File: src/rtl/digit_serial_addsub.sv
// Multi-cycle adder/subtractor: WIDTH-bit operands are summed CHUNK bits per clock,
// with the inter-chunk carry held in a register and valid/ready handshakes on both sides.

module dsas_chunk_add #(
  parameter int W = 8
) (
  input  logic [W-1:0] i_a,
  input  logic [W-1:0] i_b,
  input  logic         i_ci,
  output logic [W-1:0] o_s,
  output logic         o_co,
  output logic         o_cmsb
);
  assign {o_co, o_s} = {1'b0, i_a} + {1'b0, i_b} + {{W{1'b0}}, i_ci};
  // carry into the top bit recovered from the sum bit, feeds the overflow flag
  assign o_cmsb = i_a[W-1] ^ i_b[W-1] ^ o_s[W-1];
endmodule

module digit_serial_addsub #(
  parameter int WIDTH = 32,
  parameter int CHUNK = 8
) (
  input  logic             i_clk,
  input  logic             i_rst_n,
  input  logic             i_in_valid,
  output logic             o_in_ready,
  input  logic [WIDTH-1:0] i_a,
  input  logic [WIDTH-1:0] i_b,
  input  logic             i_c0,
  input  logic             i_sub,
  output logic             o_out_valid,
  input  logic             i_out_ready,
  output logic [WIDTH-1:0] o_s,
  output logic             o_c,
  output logic             o_ovf
);
  localparam int NCHUNK = WIDTH / CHUNK;
  localparam int CNT_W  = $clog2(NCHUNK) + 1;

  generate
    if (WIDTH < 1 || CHUNK < 1 || (WIDTH % CHUNK) != 0) begin : g_bad_param
      $error("digit_serial_addsub: WIDTH must be a positive multiple of CHUNK");
    end
  endgenerate

  typedef enum logic [1:0] {S_IDLE, S_BUSY, S_DONE} state_t;

  state_t             r_state, w_next;
  logic [CNT_W-1:0]   r_cnt;
  logic [WIDTH-1:0]   r_a, r_b, r_s;
  logic               r_cy, r_c, r_ovf;

  logic [CHUNK-1:0]   w_ca, w_cb, w_sum;
  logic               w_co, w_cmsb, w_last;

  assign w_ca   = CHUNK'(r_a >> (r_cnt * CHUNK));
  assign w_cb   = CHUNK'(r_b >> (r_cnt * CHUNK));
  assign w_last = (r_cnt == CNT_W'(NCHUNK - 1));

  dsas_chunk_add #(.W(CHUNK)) u_add (
    .i_a    (w_ca),
    .i_b    (w_cb),
    .i_ci   (r_cy),
    .o_s    (w_sum),
    .o_co   (w_co),
    .o_cmsb (w_cmsb)
  );

  always_ff @(posedge i_clk or negedge i_rst_n) begin
    if (!i_rst_n) r_state <= S_IDLE;
    else          r_state <= w_next;
  end

  always_comb begin
    w_next      = r_state;
    o_in_ready  = 1'b0;
    o_out_valid = 1'b0;
    case (r_state)
      S_IDLE: begin
        o_in_ready = 1'b1;
        if (i_in_valid) w_next = S_BUSY;
      end
      S_BUSY: if (w_last) w_next = S_DONE;
      S_DONE: begin
        o_out_valid = 1'b1;
        if (i_out_ready) w_next = S_IDLE;
      end
      default: w_next = S_IDLE;
    endcase
  end

  // subtract is folded in at accept time: a + ~b + ~c0
  always_ff @(posedge i_clk or negedge i_rst_n) begin
    if (!i_rst_n) begin
      r_cnt <= '0;
      r_a   <= '0;
      r_b   <= '0;
      r_s   <= '0;
      r_cy  <= 1'b0;
      r_c   <= 1'b0;
      r_ovf <= 1'b0;
    end else begin
      case (r_state)
        S_IDLE: if (i_in_valid) begin
          r_a   <= i_a;
          r_b   <= i_b ^ {WIDTH{i_sub}};
          r_cy  <= i_c0 ^ i_sub;
          r_s   <= '0;
          r_c   <= 1'b0;
          r_ovf <= 1'b0;
          r_cnt <= '0;
        end
        S_BUSY: begin
          r_s[r_cnt*CHUNK +: CHUNK] <= w_sum;
          r_cy  <= w_co;
          r_cnt <= r_cnt + CNT_W'(1);
          if (w_last) begin
            r_c   <= w_co;
            r_ovf <= w_cmsb ^ w_co;
          end
        end
        default: ;
      endcase
    end
  end

  assign o_s   = r_s;
  assign o_c   = r_c;
  assign o_ovf = r_ovf;
endmodule

File: config.mk
export PLATFORM = ihp-sg13g2
export DESIGN_NAME = digit_serial_addsub
export DESIGN_NICKNAME = d
export VERILOG_FILES = /design/src/rtl/digit_serial_addsub.sv
export SDC_FILE = /design/constraint.sdc
export NUM_CORES = 1
export LEC_CHECK = 0
export BUFFER_PORTS_ARGS = -buffer_cell sg13g2_buf_2
export CORE_UTILIZATION = 50
export DETAILED_ROUTE_END_ITERATION = 12
export GPL_TIMING_DRIVEN = 0
export HOLD_SLACK_MARGIN = 0.05
export PLACE_DENSITY = 0.74
export SETUP_SLACK_MARGIN = 0.1
export SLEW_MARGIN = 30
export SYNTH_ARGS = -nofsm -noshare
export SYNTH_HDL_FRONTEND = slang
export SYNTH_HIERARCHICAL = 1
export SYNTH_SLANG_ARGS = --single-unit
File: constraint.sdc
create_clock -name i_clk -period 3 [get_ports i_clk]
set_clock_uncertainty 0.15 [all_clocks]
set_input_delay 0.15 -clock i_clk [delete_from_list [all_inputs] [get_ports i_clk]]
set_output_delay 0.15 -clock i_clk [all_outputs]
set_load 0.01 [all_outputs]
==> results of run 1 <==
## through the flow
step	cell area, µm²	cells	total power, mW	worst slack, ns
6_report	13100	702	7.03	0.341
5_1_grt	13100	702	7.39	0.156
4_1_cts	13100	702	7.04	0.135
3_5_place_dp	11200	607	5.76	-0.0362
3_3_place_gp	10800	563	5.62	0.716
2_1_floorplan	9910	460	4.94	1.04
## cell usage after synthesis
| cell type | count | area (µm²) |
|---|---|---|
| sg13g2_a21oi_1 | 43 | 390 |
| sg13g2_nand3b_1 | 2 | 25.4 |
| sg13g2_or2_1 | 2 | 18.1 |
| sg13g2_a221oi_1 | 1 | 14.5 |
| sg13g2_mux4_1 | 16 | 610 |
| sg13g2_nor2_1 | 7 | 50.8 |
| sg13g2_xnor2_1 | 13 | 189 |
| sg13g2_dfrbpq_1 | 104 | 5090 |
| sg13g2_buf_4 | 9 | 131 |
| sg13g2_buf_2 | 14 | 127 |
| sg13g2_and3_1 | 2 | 25.4 |
| sg13g2_xor2_1 | 37 | 537 |
| sg13g2_nand2_2 | 1 | 10.9 |
| sg13g2_a22oi_1 | 3 | 32.5 |
| sg13g2_nand3_1 | 4 | 36.3 |
| sg13g2_nand2_1 | 6 | 43.5 |
| sg13g2_nor3_1 | 4 | 36.3 |
| sg13g2_o21ai_1 | 11 | 99.8 |
| sg13g2_buf_1 | 6 | 43.5 |
| sg13g2_nor2b_1 | 4 | 36.3 |
| sg13g2_nor2b_2 | 1 | 12.7 |
| sg13g2_or2_2 | 1 | 10.9 |
| sg13g2_and2_1 | 18 | 163 |
| sg13g2_inv_1 | 40 | 218 |
| sg13g2_nor2_2 | 2 | 21.8 |
| sg13g2_a21oi_2 | 1 | 14.5 |
| sg13g2_nor4_1 | 2 | 21.8 |
| sg13g2_a21o_1 | 2 | 25.4 |
| sg13g2_nand4_1 | 1 | 10.9 |
| sg13g2_mux2_1 | 97 | 1760 |
| sg13g2_buf_8 | 3 | 70.8 |
| sg13g2_nand2b_1 | 3 | 27.2 |
## worst register-to-register path, stage delays in order, from the launching register on
cell	delay, ns
sg13g2_dfrbpq_1	0.17
sg13g2_buf_2	0.10
sg13g2_buf_8	0.09
sg13g2_buf_2	0.21
sg13g2_buf_8	0.14
sg13g2_buf_2	0.21
sg13g2_mux4_1	0.29
sg13g2_and2_1	0.14
sg13g2_a22oi_1	0.14
sg13g2_nand3b_1	0.13
sg13g2_a21oi_2	0.12
sg13g2_nor2_2	0.08
sg13g2_a221oi_1	0.14
sg13g2_nor2_1	0.08
sg13g2_xnor2_1	0.10
sg13g2_nor4_1	0.15
sg13g2_a21o_1	0.11
## metal layers
metal	GRT usage [%]	vias to the layer above
Metal5	0	-
Metal3	14.0	75
Metal4	0.132	0
Metal2	24.2	1972
Metal1	-	2157
## area by class of cell
cell class,count,share of cell area (%)
sequential,104,38.9
multi-input combinational,284,32.2
timing repair buffer,217,18.3
clock buffer,17,5.72
buffer,32,2.84
inverter,40,1.66
clock inverter,8,0.332
## flip-flops by register name, summed over array words and instances (netlist names)
register  cells
o_c           1
o_ovf         1
o_s          32
r_a          32
r_b          32
r_cnt         3
r_cy          1
r_state       2
## how the worst max path moves through the flow
stage,start,to,slack (ns)
after floorplan,r_cnt[0]$_DFFE_PN0P_,o_ovf$_DFFE_PN0P_,1.04
after global placement,r_cnt[1]$_DFFE_PN0P_,o_ovf$_DFFE_PN0P_,0.72
after detailed placement,r_cnt[0]$_DFFE_PN0P_,o_ovf$_DFFE_PN0P_,-0.04
after CTS,r_cnt[0]$_DFFE_PN0P_,o_ovf$_DFFE_PN0P_,0.13
after global routing,r_cnt[0]$_DFFE_PN0P_,o_ovf$_DFFE_PN0P_,0.16
final,r_cnt[0]$_DFFE_PN0P_,o_ovf$_DFFE_PN0P_,0.34
## timing repair
action | CTS | global route
hold buffers | 70 | 0
endpoints found under the hold margin | 68 | 0
gates resized for setup | 1 | 1
endpoints found under the setup margin | 15 | 13
## power breakdown
group / switching (mW) / internal [mW]
Clock: 0.407 / 0.806
Sequential: 0.215 / 2.75
Combinational: 1.40 / 1.45
Total: 2.03 / 5.01
## kinds of logic after synthesis
logic type                Yosys count  synth area share, %
and+or+nand+nor                    60                 5.57
AOI/OAI and AO/OA                  61                 5.82
DFF                               104                 51.4
xor gates and xnor gates           50                 7.32
buffers and inverters              72                 5.95
muxes                             113                 23.9
==> impl.org, run 1 <==
** Status
- Outcome :: complete, but fails checks
- Violated checks :: fanout limit

** Die
- The initial utilization of the core area, before any placement, comes to 52.0%.
- Site row count :: 36
- Measured along the y axis, the die boundary spans 176 µm.
- The core region is 19100 µm².
- Number of tap cells inserted :: 0
- Number of top-level pins :: 106
- Die ar. :: 30900 µm²
- Measured along the x axis, the die boundary spans 176 µm.

** Critical path
- The number of buffers and inverters on the critical path is 5.
- Cell family with most CP delay :: buffers and inverters
- Critical path's most frequent cell :: sg13g2_buf_2
- For the worst setup path, the data arrival time is 2.69 ns.
- Sort of element at the start of the critical path :: flip-flop
- Worst R2R End :: o_ovf$_DFFE_PN0P_
- Of all nets on the critical path, the largest fanout is 8.
- For the worst flop-to-flop path, the logic depth is 16.
- At the worst endpoint, the required time is 3.03 ns.
- Launching point of the worst reg2reg path :: r_cnt[0]$_DFFE_PN0P_
- Walking the worst path, the cells encountered are buf_2 -> buf_8 -> buf_2 -> buf_8 -> buf_2 -> mux4_1 -> and2_1 -> a22oi_1 -> nand3b_1 -> a21oi_2 -> nor2_2 -> a221oi_1 -> nor2_1 -> xnor2_1 -> nor4_1 -> a21o_1.
- For this run, the slowest stage of the critical path takes 0.29 ns.
- The critical path runs through a total of 16 cells.
- Crit end category :: flip-flop
- Kind of critical path :: flip-flop to flip-flop
- Worst setup slack for register-to-register paths :: 0.34 ns
- The largest individual stage delay along the critical path comes from the cell sg13g2_mux4_1.

** Timing
- The final-report max-slew violation count is 0.
- Unrepaired setup endpoints after global routing :: no
- The number of hold violations in the final report was 0.
- Fraction of the cycle the final worst path needs :: 88.6%
- For the pin with the worst max-slew slack, the measured transition is 0.325 ns.
- Number of max-fanout violations in the final report :: 1
- Timing would allow up to 0.376 GHz.
- Worst slew slack as a fraction of its limit :: 87.0%
- Worst hold slack :: 0.0610 ns
- Setup violations remaining at the end of the flow were counted as 0.
- Counting I/O delays and the setup requirement, the final critical path takes 2.66 ns.
- After routing, the total negative slack on setup checks comes to 0 ns.

** CTS
- TritonCTS built the clock tree.
- Counting every sink on the clock net gives 104.
- In this run the post-CTS setup repair buffer count came out at 0.
- The cell sitting at the root of the clock tree is a sg13g2_buf_8.
- At the later pin of the worst-skew pair, clock insertion delay measures 0.30 ns.
- Post-CTS clock slew at the launch and capture registers of the worst setup and hold paths :: 0.03 ns
- Clock H-tree levels :: 4
- Number of buffers between clock root and the deepest sink :: 2
- TritonCTS created 17 clock buffers.

** Detailed routing
- Vias :: 4204
- After the first detailed-routing iteration, the DRC count stood at 165.
- Summed over all nets, wire length on Metal3 after detailed routing comes to 8850 µm.
- After detailed routing, the wire length on Metal2 is 11400 µm.
- Remaining antenna violation count :: 0
- The highest layer touched by signal routing is Metal4.
- Total length of routed Metal4 wires :: 421 µm
- In the routed design, unresolved DRC markers number 0.
- Via density per instance :: 5.99
- Routed wire per std cell :: 29.5 µm
- Router iterations before antenna repair :: 4
- The final layout contains routed wiring with a total length of 20700 µm.

** Cells and area
- The area growth from synthesis to layout is 32.2%.
- Leaving out fill and tap cells, the most frequent cell in the layout is sg13g2_buf_2.
- Leading cell types in the layout, fill and taps excluded :: sg13g2_buf_2 (119), sg13g2_dfrbpq_1 (104), sg13g2_mux2_1 (97)
- Antenna diode count :: 0
- The filler cells instantiated in the layout total 802.
- Area taken by flip-flops and latches :: 5090 µm²
- Total Nets Final :: 766
- Fraction of final layout cells with drive strength greater than 1 :: 21.9%
- The multi-input combinational cells in the finished layout cover a total of 4220 µm².
- Final cell utilization of the core :: 68.7%

** Place
- Buffers placed on the I/O ports in this run total 103.
- Placer's final routability congestion estimate :: 0.523
- After legalization and detailed placement, the total HPWL measured 15200 µm.

** GRT
- The via count of the first global-routing pass was 4540.
- The number of antenna violations at the first check in global routing is 0.
- Grt ovf :: 0
- Global routing used 9.29% of the available tracks across all layers.
- The first global-routing pass estimated 31900 µm of wire.
- Maximum number of pins on one net before global-route repair :: 17

** Yosys
- Post-synthesis register bit count :: 104
- Sequential fraction of the synthesis area :: 51.4%
- The number of nets in the synthesized netlist is 530.
- After technology mapping, the gate count stands at 460.
- A synthesized cell averages 21.5 µm².
- For this run, the number of Yosys warnings is 4.
- Count of different cell masters after synthesis :: 32
- Synthesized area :: 9910 µm²

** Power and ir drop
- Peak supply drop :: 8.84 mV
- Summed over all cells, the static leakage comes to 500 nW.
- Power per standard cell area :: 537 nW/µm²

** Run
- Number of max-cap violations :: 0

** Worst hold path
- The tightest min-delay check is of the input pin to async pin type.
(Power assumes the default switching activity.)
==> run 2: changes to the inputs <==
Settings changed: ABC_AREA set to 1.
==> impl.org, run 2 <==
** Place
- Placer's final routability congestion estimate :: 0.521 (-0.38%)
- Hpwl dp :: 16100 µm (+5.6%)
- The number of buffers added on ports came to 104 (+0.97%).

** CTS
- Number of buffers between clock root and the deepest sink :: 2 (unchanged)
- The number of CTS-inserted buffers was 17 (unchanged).
- Clock sink count :: 104 (unchanged)
- The clock-pin slew reported for the worst setup and hold paths after clock tree synthesis is 0.04 ns (about the same).
- TritonCTS clock tree :: done
- In this run the clock root is driven by a sg13g2_buf_4.
- Clock insertion delay at the later pin of the skew report :: 0.34 ns (+0.04 ns)
- Clock H-tree levels :: 4 (unchanged)

** Critical path
- Required time at the endpoint of the critical path :: 3.07 ns (+0.04 ns)
- Worst setup slack for register-to-register paths :: 0.32 ns (-0.02 ns)
- Count of cells along the worst register-to-register path :: 26 (+10)
- The worst setup path is captured at a flip-flop.
- In this run the critical register-to-register path is launched from r_cnt[0]$_DFFE_PN0P_.
- The data arrival time at the worst-slack endpoint came to 2.75 ns (+0.06 ns).
- In this run the critical register-to-register path is captured at o_c$_DFFE_PN0P_.
- The maximum fanout encountered on the critical timing path came to 8 (unchanged).
- The most critical setup path has its startpoint at r_cnt[0]$_DFFE_PN0P_.
- Critical Path Sink :: o_c$_DFFE_PN0P_
- Sort of element at the start of the critical path :: flip-flop
- By startpoint and endpoint, the worst setup path is classified as flip-flop to flip-flop.

** Cells and area
- Antenna diode count :: 0 (unchanged)
- Leading cell type in the layout, fill and taps excluded :: sg13g2_nand2_1
- The final net count was 900 (+17%).
- Leading cell types in the layout, fill and taps excluded :: sg13g2_nand2_1 (184), sg13g2_buf_2 (115), sg13g2_dfrbpq_1 (104)
- From synthesis to final layout, the design area changed by 29.8%.
- The ratio of cells with drive above 1 in the final layout came to 20.6% (-1.4 points).
- The total of fill cells in the finished design came to 912 (+14%).

** GRT
- The number of antenna violations at the first check in global routing came to 0 (unchanged).
- The total routing resource utilization after global routing is 9.52% (+0.23 points).
- Grt ovf :: 0 (unchanged)
- The via count of the first global-routing pass is 4863 (+7.1%).
- The first-pass GRT wire length was 33000 µm (+3.4%).
- Maximum number of pins on one net before global-route repair :: 17 (unchanged)

** Timing
- The transition time at the pin with the least slew margin was 0.334 ns (+0.00930 ns).
- The minimum period implied by the final worst setup slack came to 2.68 ns (+0.0214 ns).
- Total setup violations reported at the end of the flow :: 0 (unchanged)
- Max Fclk :: 0.373 GHz (-0.80%)
- Fraction of the cycle the final worst path needs :: 89.3% (+0.71 points)
- Number of max-fanout violations in the final report :: 1 (unchanged)
- The final-report max-slew violation count was 0 (unchanged).
- Setup repair after global routing left no endpoint under its margin.
- The hold slack is 0.0615 ns (+0.000475 ns).
- The total negative slack for setup checks is 0 ns (unchanged).
- Worst slew slack as a fraction of its limit :: 86.7% (-0.37 points)
- Number of endpoints with negative hold slack in the final report :: 0 (unchanged)

** Power and ir drop
- The sequential group share of total power came to 46.9% (+4.8 points).
- Peak supply drop :: 8.13 mV (-8.1%)
- Clock share of power :: 12.0% (-5.2 points)
- Leakage power :: 492 nW (-1.6%)
- The net switching power was 2.10 mW (+3.7%).
- The power density over the cells is 499 nW/µm² (-7.0%).
- The combinational share of power was 41.1% (+0.5 points).
- The switching share of power came to 33.8% (+5.0 points).
- Internal power contribution :: 4.12 mW (-18%)

** Detailed routing
- The via count normalized by instance count was 5.72 (-4.4%).
- The detailed-routing iteration count for the pre-antenna-repair pass came to 4 (unchanged).
- Vias :: 4786 (+14%)
- Starting DRC count in detailed routing :: 183 (+11%)
- The final routed wire length divided by cell count was 25.5 µm (-14%).
- Remaining antenna violation count :: 0 (unchanged)
- Wire length after detailed routing :: 21300 µm (+2.9%)
- Remaining routing DRC violations :: 0 (unchanged)

** Run
- Number of max-cap violations :: 0 (unchanged)

** Die
- The initial cell density of the core came to 51.0% (-0.91 points).
- Core region area :: 18800 µm² (-1.4%)
- The floorplan row count came to 36 (unchanged).
- The chip height was 174 µm (-1.2%).
- The horizontal extent of the die is 174 µm (-1.2%).
- The number of well taps is 0 (unchanged).
- Die ar. :: 30100 µm² (-2.5%)
- Number of top-level pins :: 106 (unchanged)

** Yosys
- Most common flop cell mapped by yosys :: sg13g2_dfrbpq_1
- The net count of the mapped netlist came to 661 (+25%).
- The combined area of all synthesized cells was 9600 µm² (-3.1%).
- Yosys instantiated no cell more often than sg13g2_nand2_1.
- Area share of the largest cell type after synthesis :: 53.1% (+1.6 points)
- The proportion of synthesized chip area in sequential cells is 53.1% (+1.6 points).
- Mean instance size in the synthesized netlist :: 16.2 µm² (-25%)
- The flip-flop and latch count after synthesis is 104 (unchanged).
- Instance count of the mapped netlist :: 591 (+28%)
- The synthesized design spends more area on one cell type than any other, namely sg13g2_dfrbpq_1.
- The distinct cell type count of the synthesized netlist was 21 (-34%).
- The total of warnings raised by yosys is 4 (unchanged).
- Top cells by area in the synthesized netlist :: sg13g2_dfrbpq_1 (53%), sg13g2_nand2_1 (14%), sg13g2_xnor2_1 (5.1%), sg13g2_o21ai_1 (4.9%), sg13g2_mux2_1 (4.5%)
- Most frequent cells after synthesis :: sg13g2_nand2_1 (184), sg13g2_dfrbpq_1 (104), sg13g2_o21ai_1 (52)

** Status
- Outcome :: complete, but fails checks
- Violated checks :: fanout limit

** Worst hold path
- The tightest min-delay check is of the input pin to async pin type.
[run 2: layout make-up]
cell class,count,area (µm²),area share [%]
plain buffers,30,359,2.88
clock inverters,8,43.5,0.349
flip-flops and latches,104,5090,40.9
clock buffers,17,392,3.15
multi-input cells,427,3960,31.8
repair buffers,220,2420,19.5
inverters,30,185,1.49
[run 2: metal layers]
| metal | part of all wire (%) | GRT usage (%) | wire (µm) |
|---|---|---|---|
| Metal2 | 54 | 25.1 | 11600 |
| Metal4 | 3.3 | 0.239 | 702 |
| Metal5 | 0 | 0 | 0 |
| Metal3 | 42 | 14.1 | 9050 |
[run 2: power by group through the flow]
stage / combinational [mW] / clock [mW] / sequential, mW
final: 2.56 / 0.745 / 2.92
after global routing: 2.82 / 0.811 / 2.96
after CTS: 2.53 / 0.760 / 2.92
after detailed placement: 2.47 / 0 / 2.93
after global placement: 2.32 / 0 / 2.92
after floorplan: 1.66 / 0 / 2.90
[run 2: logic make-up (layout without fill, tap and decap cells)]
family          after synthesis  after routing  share of synthesized area [%]
simple gates                293            293                           23.7
buf+inv                      60            305                           5.67
mux                          24             24                           4.54
flops                       104            104                           53.1
xor+xnor                     47             47                           7.11
compound gates               63             63                           5.95
[run 2: worst min path at each step]
stage	start	to	slack, ns	cells past startpoint
after floorplan	i_rst_n	o_c$_DFFE_PN0P_	0.1	0
after global placement	r_b[5]$_DFFE_PN0P_	r_b[5]$_DFFE_PN0P_	0.13	2
after detailed placement	r_b[8]$_DFFE_PN0P_	r_b[8]$_DFFE_PN0P_	0.13	2
after CTS	i_rst_n	r_b[8]$_DFFE_PN0P_	0.05	2
after global routing	i_rst_n	r_b[8]$_DFFE_PN0P_	0.06	2
final	i_rst_n	r_b[8]$_DFFE_PN0P_	0.06	2
[run 2: critical path, stage by stage, from the launching register on]
cell and delay, ns:
sg13g2_dfrbpq_1 0.17, sg13g2_buf_4 0.09, sg13g2_nor2_1 0.07, sg13g2_buf_4 0.11, sg13g2_buf_1 0.18, sg13g2_buf_4 0.16, sg13g2_buf_1 0.17, sg13g2_nand2_1 0.09
sg13g2_o21ai_1 0.07, sg13g2_nor2_1 0.06, sg13g2_nor2_1 0.12, sg13g2_xor2_1 0.19, sg13g2_nand2_2 0.08, sg13g2_nand2_2 0.05, sg13g2_nand2_2 0.05, sg13g2_nand2_2 0.05
sg13g2_nand2_2 0.05, sg13g2_nand2_2 0.04, sg13g2_nand2_2 0.05, sg13g2_nand2_2 0.05, sg13g2_nand2_2 0.06, sg13g2_nand2_2 0.05, sg13g2_nand2_1 0.05, sg13g2_nand2_1 0.07
sg13g2_nor2b_1 0.13, sg13g2_nand3_1 0.11, sg13g2_nand2_1 0.05
[run 2: metrics by stage]
stage	power (mW)	util, %	instances	setup WS, ns	cell area [µm²]
6_report	6.22	66.2	836	0.320	12500
5_1_grt	6.59	66.2	836	0.113	12500
4_1_cts	6.21	66.2	836	0.242	12500
3_5_place_dp	5.41	57.8	741	0.257	10900
3_3_place_gp	5.25	56.1	695	0.628	10500
2_1_floorplan	4.56	-	591	0.934	9600
[run 2: what timing repair did]
action,in CTS,in global routing
hold buffers,70,0
setup buffers,0,0
endpoints found under the hold margin,69,0
resized for setup,0,2
setup endpoints to repair,0,11
==> run 3: changes to the inputs <==
Settings changed: RECOVER_POWER set to 100.
==> impl.org, run 3 (synthesis results as in run 2) <==
** Detailed routing
- Remaining antenna violation count :: 0 (unchanged)
- Vias :: 4710 (-1.6%)
- The via count normalized by instance count is 5.63 (-1.6%).
- Router iterations before antenna repair :: 4 (unchanged)
- Remaining routing DRC violations :: 0 (unchanged)
- The number of design-rule violations left by the first detailed-router iteration was 199 (+8.7%).
- Wire length after detailed routing :: 21200 µm (-0.74%)
- The final routed wire length divided by cell count was 25.3 µm (-0.74%).

** GRT
- Number of global-route vias before repair :: 4863 (unchanged)
- The maximum number of pins on one net before global-route repair was 17 (unchanged).
- The number of antenna violations at the first check in global routing was 0 (unchanged).
- Global-route wire length before repair :: 33000 µm (unchanged)
- Most heavily used metal layer in global routing :: Metal2
- Overall routing resource usage :: 9.52% (unchanged)
- The remaining global-route overflow is 0 (unchanged).
- Metal3 Use GR :: 14.1% (unchanged)
- Global routing usage on Metal4 :: 0.239% (unchanged)
- Metal2 Usage GRT :: 25.1% (unchanged)

** Power and ir drop
- Combinational fraction of design power :: 40.3% (-0.8 points)
- The switching share of power was 33.7% (-0.048 points).
- The design internal power came to 4.06 mW (-1.5%).
- Switching pwr :: 2.06 mW (-1.7%)
- The total power of the final layout was 6.12 mW (-1.6%).
- Clock share of power :: 12.1% (about the same)
- Part of the total power dissipated in sequential elements :: 47.6% (+0.7 points)
- Power per standard cell area :: 497 nW/µm² (-0.39%)
- The leakage power summed over all cells was 495 nW (+0.66%).
- Peak supply drop :: 8.66 mV (+6.5%)

** Critical path
- Worst R2R End :: o_c$_DFFE_PN0P_
- The worst setup path is launched from a flip-flop.
- The most critical setup path has its startpoint at r_cnt[0]$_DFFE_PN0P_.
- The kind of cell with the highest combined delay along the critical path is simple AND/OR/NAND/NOR gates.
- Instance count on the critical path :: 26 (unchanged)
- Buf+Inv Stages, Crit Path :: 5 (unchanged)
- Required time at the endpoint of the critical path :: 3.07 ns (about the same)
- Crit Path Max Fanout :: 8 (unchanged)
- The slack of the worst reg-to-reg path came to 0.32 ns (about the same).
- Cell at the slowest stage of the critical path :: sg13g2_buf_1
- The most numerous cell type found on the critical path is sg13g2_nand2_2.
- Critical path arrival :: 2.75 ns (about the same)
- Max incr delay on CP :: 0.19 ns (about the same)
- Kind of critical path :: flip-flop to flip-flop
- The startpoint identified for the worst register-to-register timing path is r_cnt[0]$_DFFE_PN0P_.
- Critical Path Sink :: o_c$_DFFE_PN0P_
- The number of cells traversed by the worst register-to-register path is 26 (unchanged).
- Crit end category :: flip-flop

** Status
- The final reports fail on fanout limit.
- Outcome :: complete, but fails checks

** Timing
- Max Fclk :: 0.373 GHz (-0.12%)
- The least setup slack across all paths after layout is 0.317 ns (-0.00318 ns).
- The total negative slack for setup checks is 0 ns (unchanged).
- Number of endpoints with negative hold slack in the final report :: 0 (unchanged)
- Number of max-slew violations in the final report :: 0 (unchanged)
- Actual transition at the worst max-transition pin :: 0.318 ns (-0.0164 ns)
- Worst hold slack :: 0.0863 ns (+0.0248 ns)
- Total setup violations reported at the end of the flow :: 0 (unchanged)
- Number of max-fanout violations in the final report :: 1 (unchanged)
- The headroom to the max-slew limit was 87.3% (+0.65 points).
- The part of the cycle the worst path needs came to 89.4% (+0.11 points).
- The minimum period implied by the final worst setup slack was 2.68 ns (+0.00318 ns).
- Setup repair after global routing left no endpoint under its margin.

** CTS
- The number of CTS-inserted buffers came to 17 (unchanged).
- Post-CTS clock slew at the launch and capture registers of the worst setup and hold paths :: 0.04 ns (about the same)
- The root buffer cell chosen for the clock tree is sg13g2_buf_4.
- Clock sink count :: 104 (unchanged)
- Clock insertion delay at the later pin of the skew report :: 0.33 ns (about the same)
- Clock H-tree levels :: 4 (unchanged)
- The maximum buffer depth of the clock tree was 2 (unchanged).
- TritonCTS clock tree :: done
- Post-CTS Setup Bufs :: 0 (unchanged)

** Cells and area
- Filler cells :: 933 (+2.3%)
- Area of all placed cells without fillers :: 12300 µm² (-1.2%)
- Compared with the post-synthesis result, the final layout area differs by 28.2%.
- The final net count is 900 (unchanged).
- The footprint of the multi-input gates is 3940 µm² (-0.55%).
- The sequential cell area was 5090 µm² (unchanged).
- The library cells used most frequently in the layout, excluding fill and tap cells, are sg13g2_nand2_1 (187), sg13g2_dfrbpq_1 (104), sg13g2_buf_1 (98).
- Leading cell type in the layout, fill and taps excluded :: sg13g2_nand2_1
- The number of standard cells in the layout, taps in and fillers out is 836 (unchanged).
- The post-layout utilization of the core is 65.5% (-0.79 points).
- The number of antenna repair diodes was 0 (unchanged).
- The ratio of cells with drive above 1 in the final layout is 13.9% (-6.7 points).

** Place
- The number of buffers added on ports came to 104 (unchanged).
- Placer's final routability congestion estimate :: 0.521 (unchanged)
- The post-placement setup slack is 0.257 ns (unchanged).
- Placed Cells incl. Taps :: 741 (unchanged)
- Post-Place Cell Area :: 10900 µm² (unchanged)
- Hpwl dp :: 16100 µm (unchanged)

** Die
- Site row count :: 36 (unchanged)
- The horizontal extent of the die is 174 µm (unchanged).
- Initial standard-cell utilization of the core :: 51.0% (unchanged)
- The number of well taps came to 0 (unchanged).
- Die ar. :: 30100 µm² (unchanged)
- The chip height is 174 µm (unchanged).
- Core region area :: 18800 µm² (unchanged)
- The number of I/O pins was 106 (unchanged).

** Run
- Number of max-cap violations :: 0 (unchanged)

** Worst hold path
- The min-delay analysis places its worst path in the category input pin to flip-flop.
## run 3: changes by cell type in the layout (fill, tap and decap cells not counted), sizes merged
cell,change
dlygate4sd2,+2
buf,-2
## run 3: area by class of cell
class	count	area share, %
plain buffers	30	2.43
repair buffers	220	19.1
multi-input cells	427	32.0
flip-flops and latches	104	41.4
inverters	30	1.50
clock inverters	8	0.354
clock buffers	17	3.18
## run 3: what timing repair did
item | CTS | global route
hold buffers | 70 | 0
endpoints found under the setup margin | 0 | 11
endpoints found under the hold margin | 69 | 0
gates resized for setup | 0 | 2
## run 3: per-layer routing
metal | up-vias | share of wire (%) | routed length (µm)
Metal1 | 2447 | - | -
Metal4 | 2 | 3.9 | 816
Metal2 | 2157 | 53 | 11300
Metal5 | - | 0.076 | 16
Metal3 | 104 | 43 | 9010
## run 3: worst min path at each step
stage	slack, ns	startpoint	endpoint	cells after the start
4_1_cts	0.05	i_rst_n	r_b[8]$_DFFE_PN0P_	2
2_1_floorplan	0.1	i_rst_n	o_c$_DFFE_PN0P_	0
5_1_grt	0.08	i_sub	r_b[18]$_DFFE_PN0P_	4
3_3_place_gp	0.13	r_b[5]$_DFFE_PN0P_	r_b[5]$_DFFE_PN0P_	2
6_report	0.09	i_sub	r_b[9]$_DFFE_PN0P_	4
3_5_place_dp	0.13	r_b[8]$_DFFE_PN0P_	r_b[8]$_DFFE_PN0P_	2
## run 3: tightest hold or removal path, stage by stage
cell	delay, ns
sg13g2_buf_2	0.12
sg13g2_buf_1	0.12
sg13g2_xnor2_1	0.09
sg13g2_o21ai_1	0.05
## run 3: power groups by stage
stage,registers (mW),clock network [mW],logic (mW)
floorplan,2.90,0,1.66
global placement,2.92,0,2.32
detailed placement,2.93,0,2.47
CTS,2.92,0.760,2.53
global route,2.96,0.811,2.75
finish,2.91,0.743,2.46
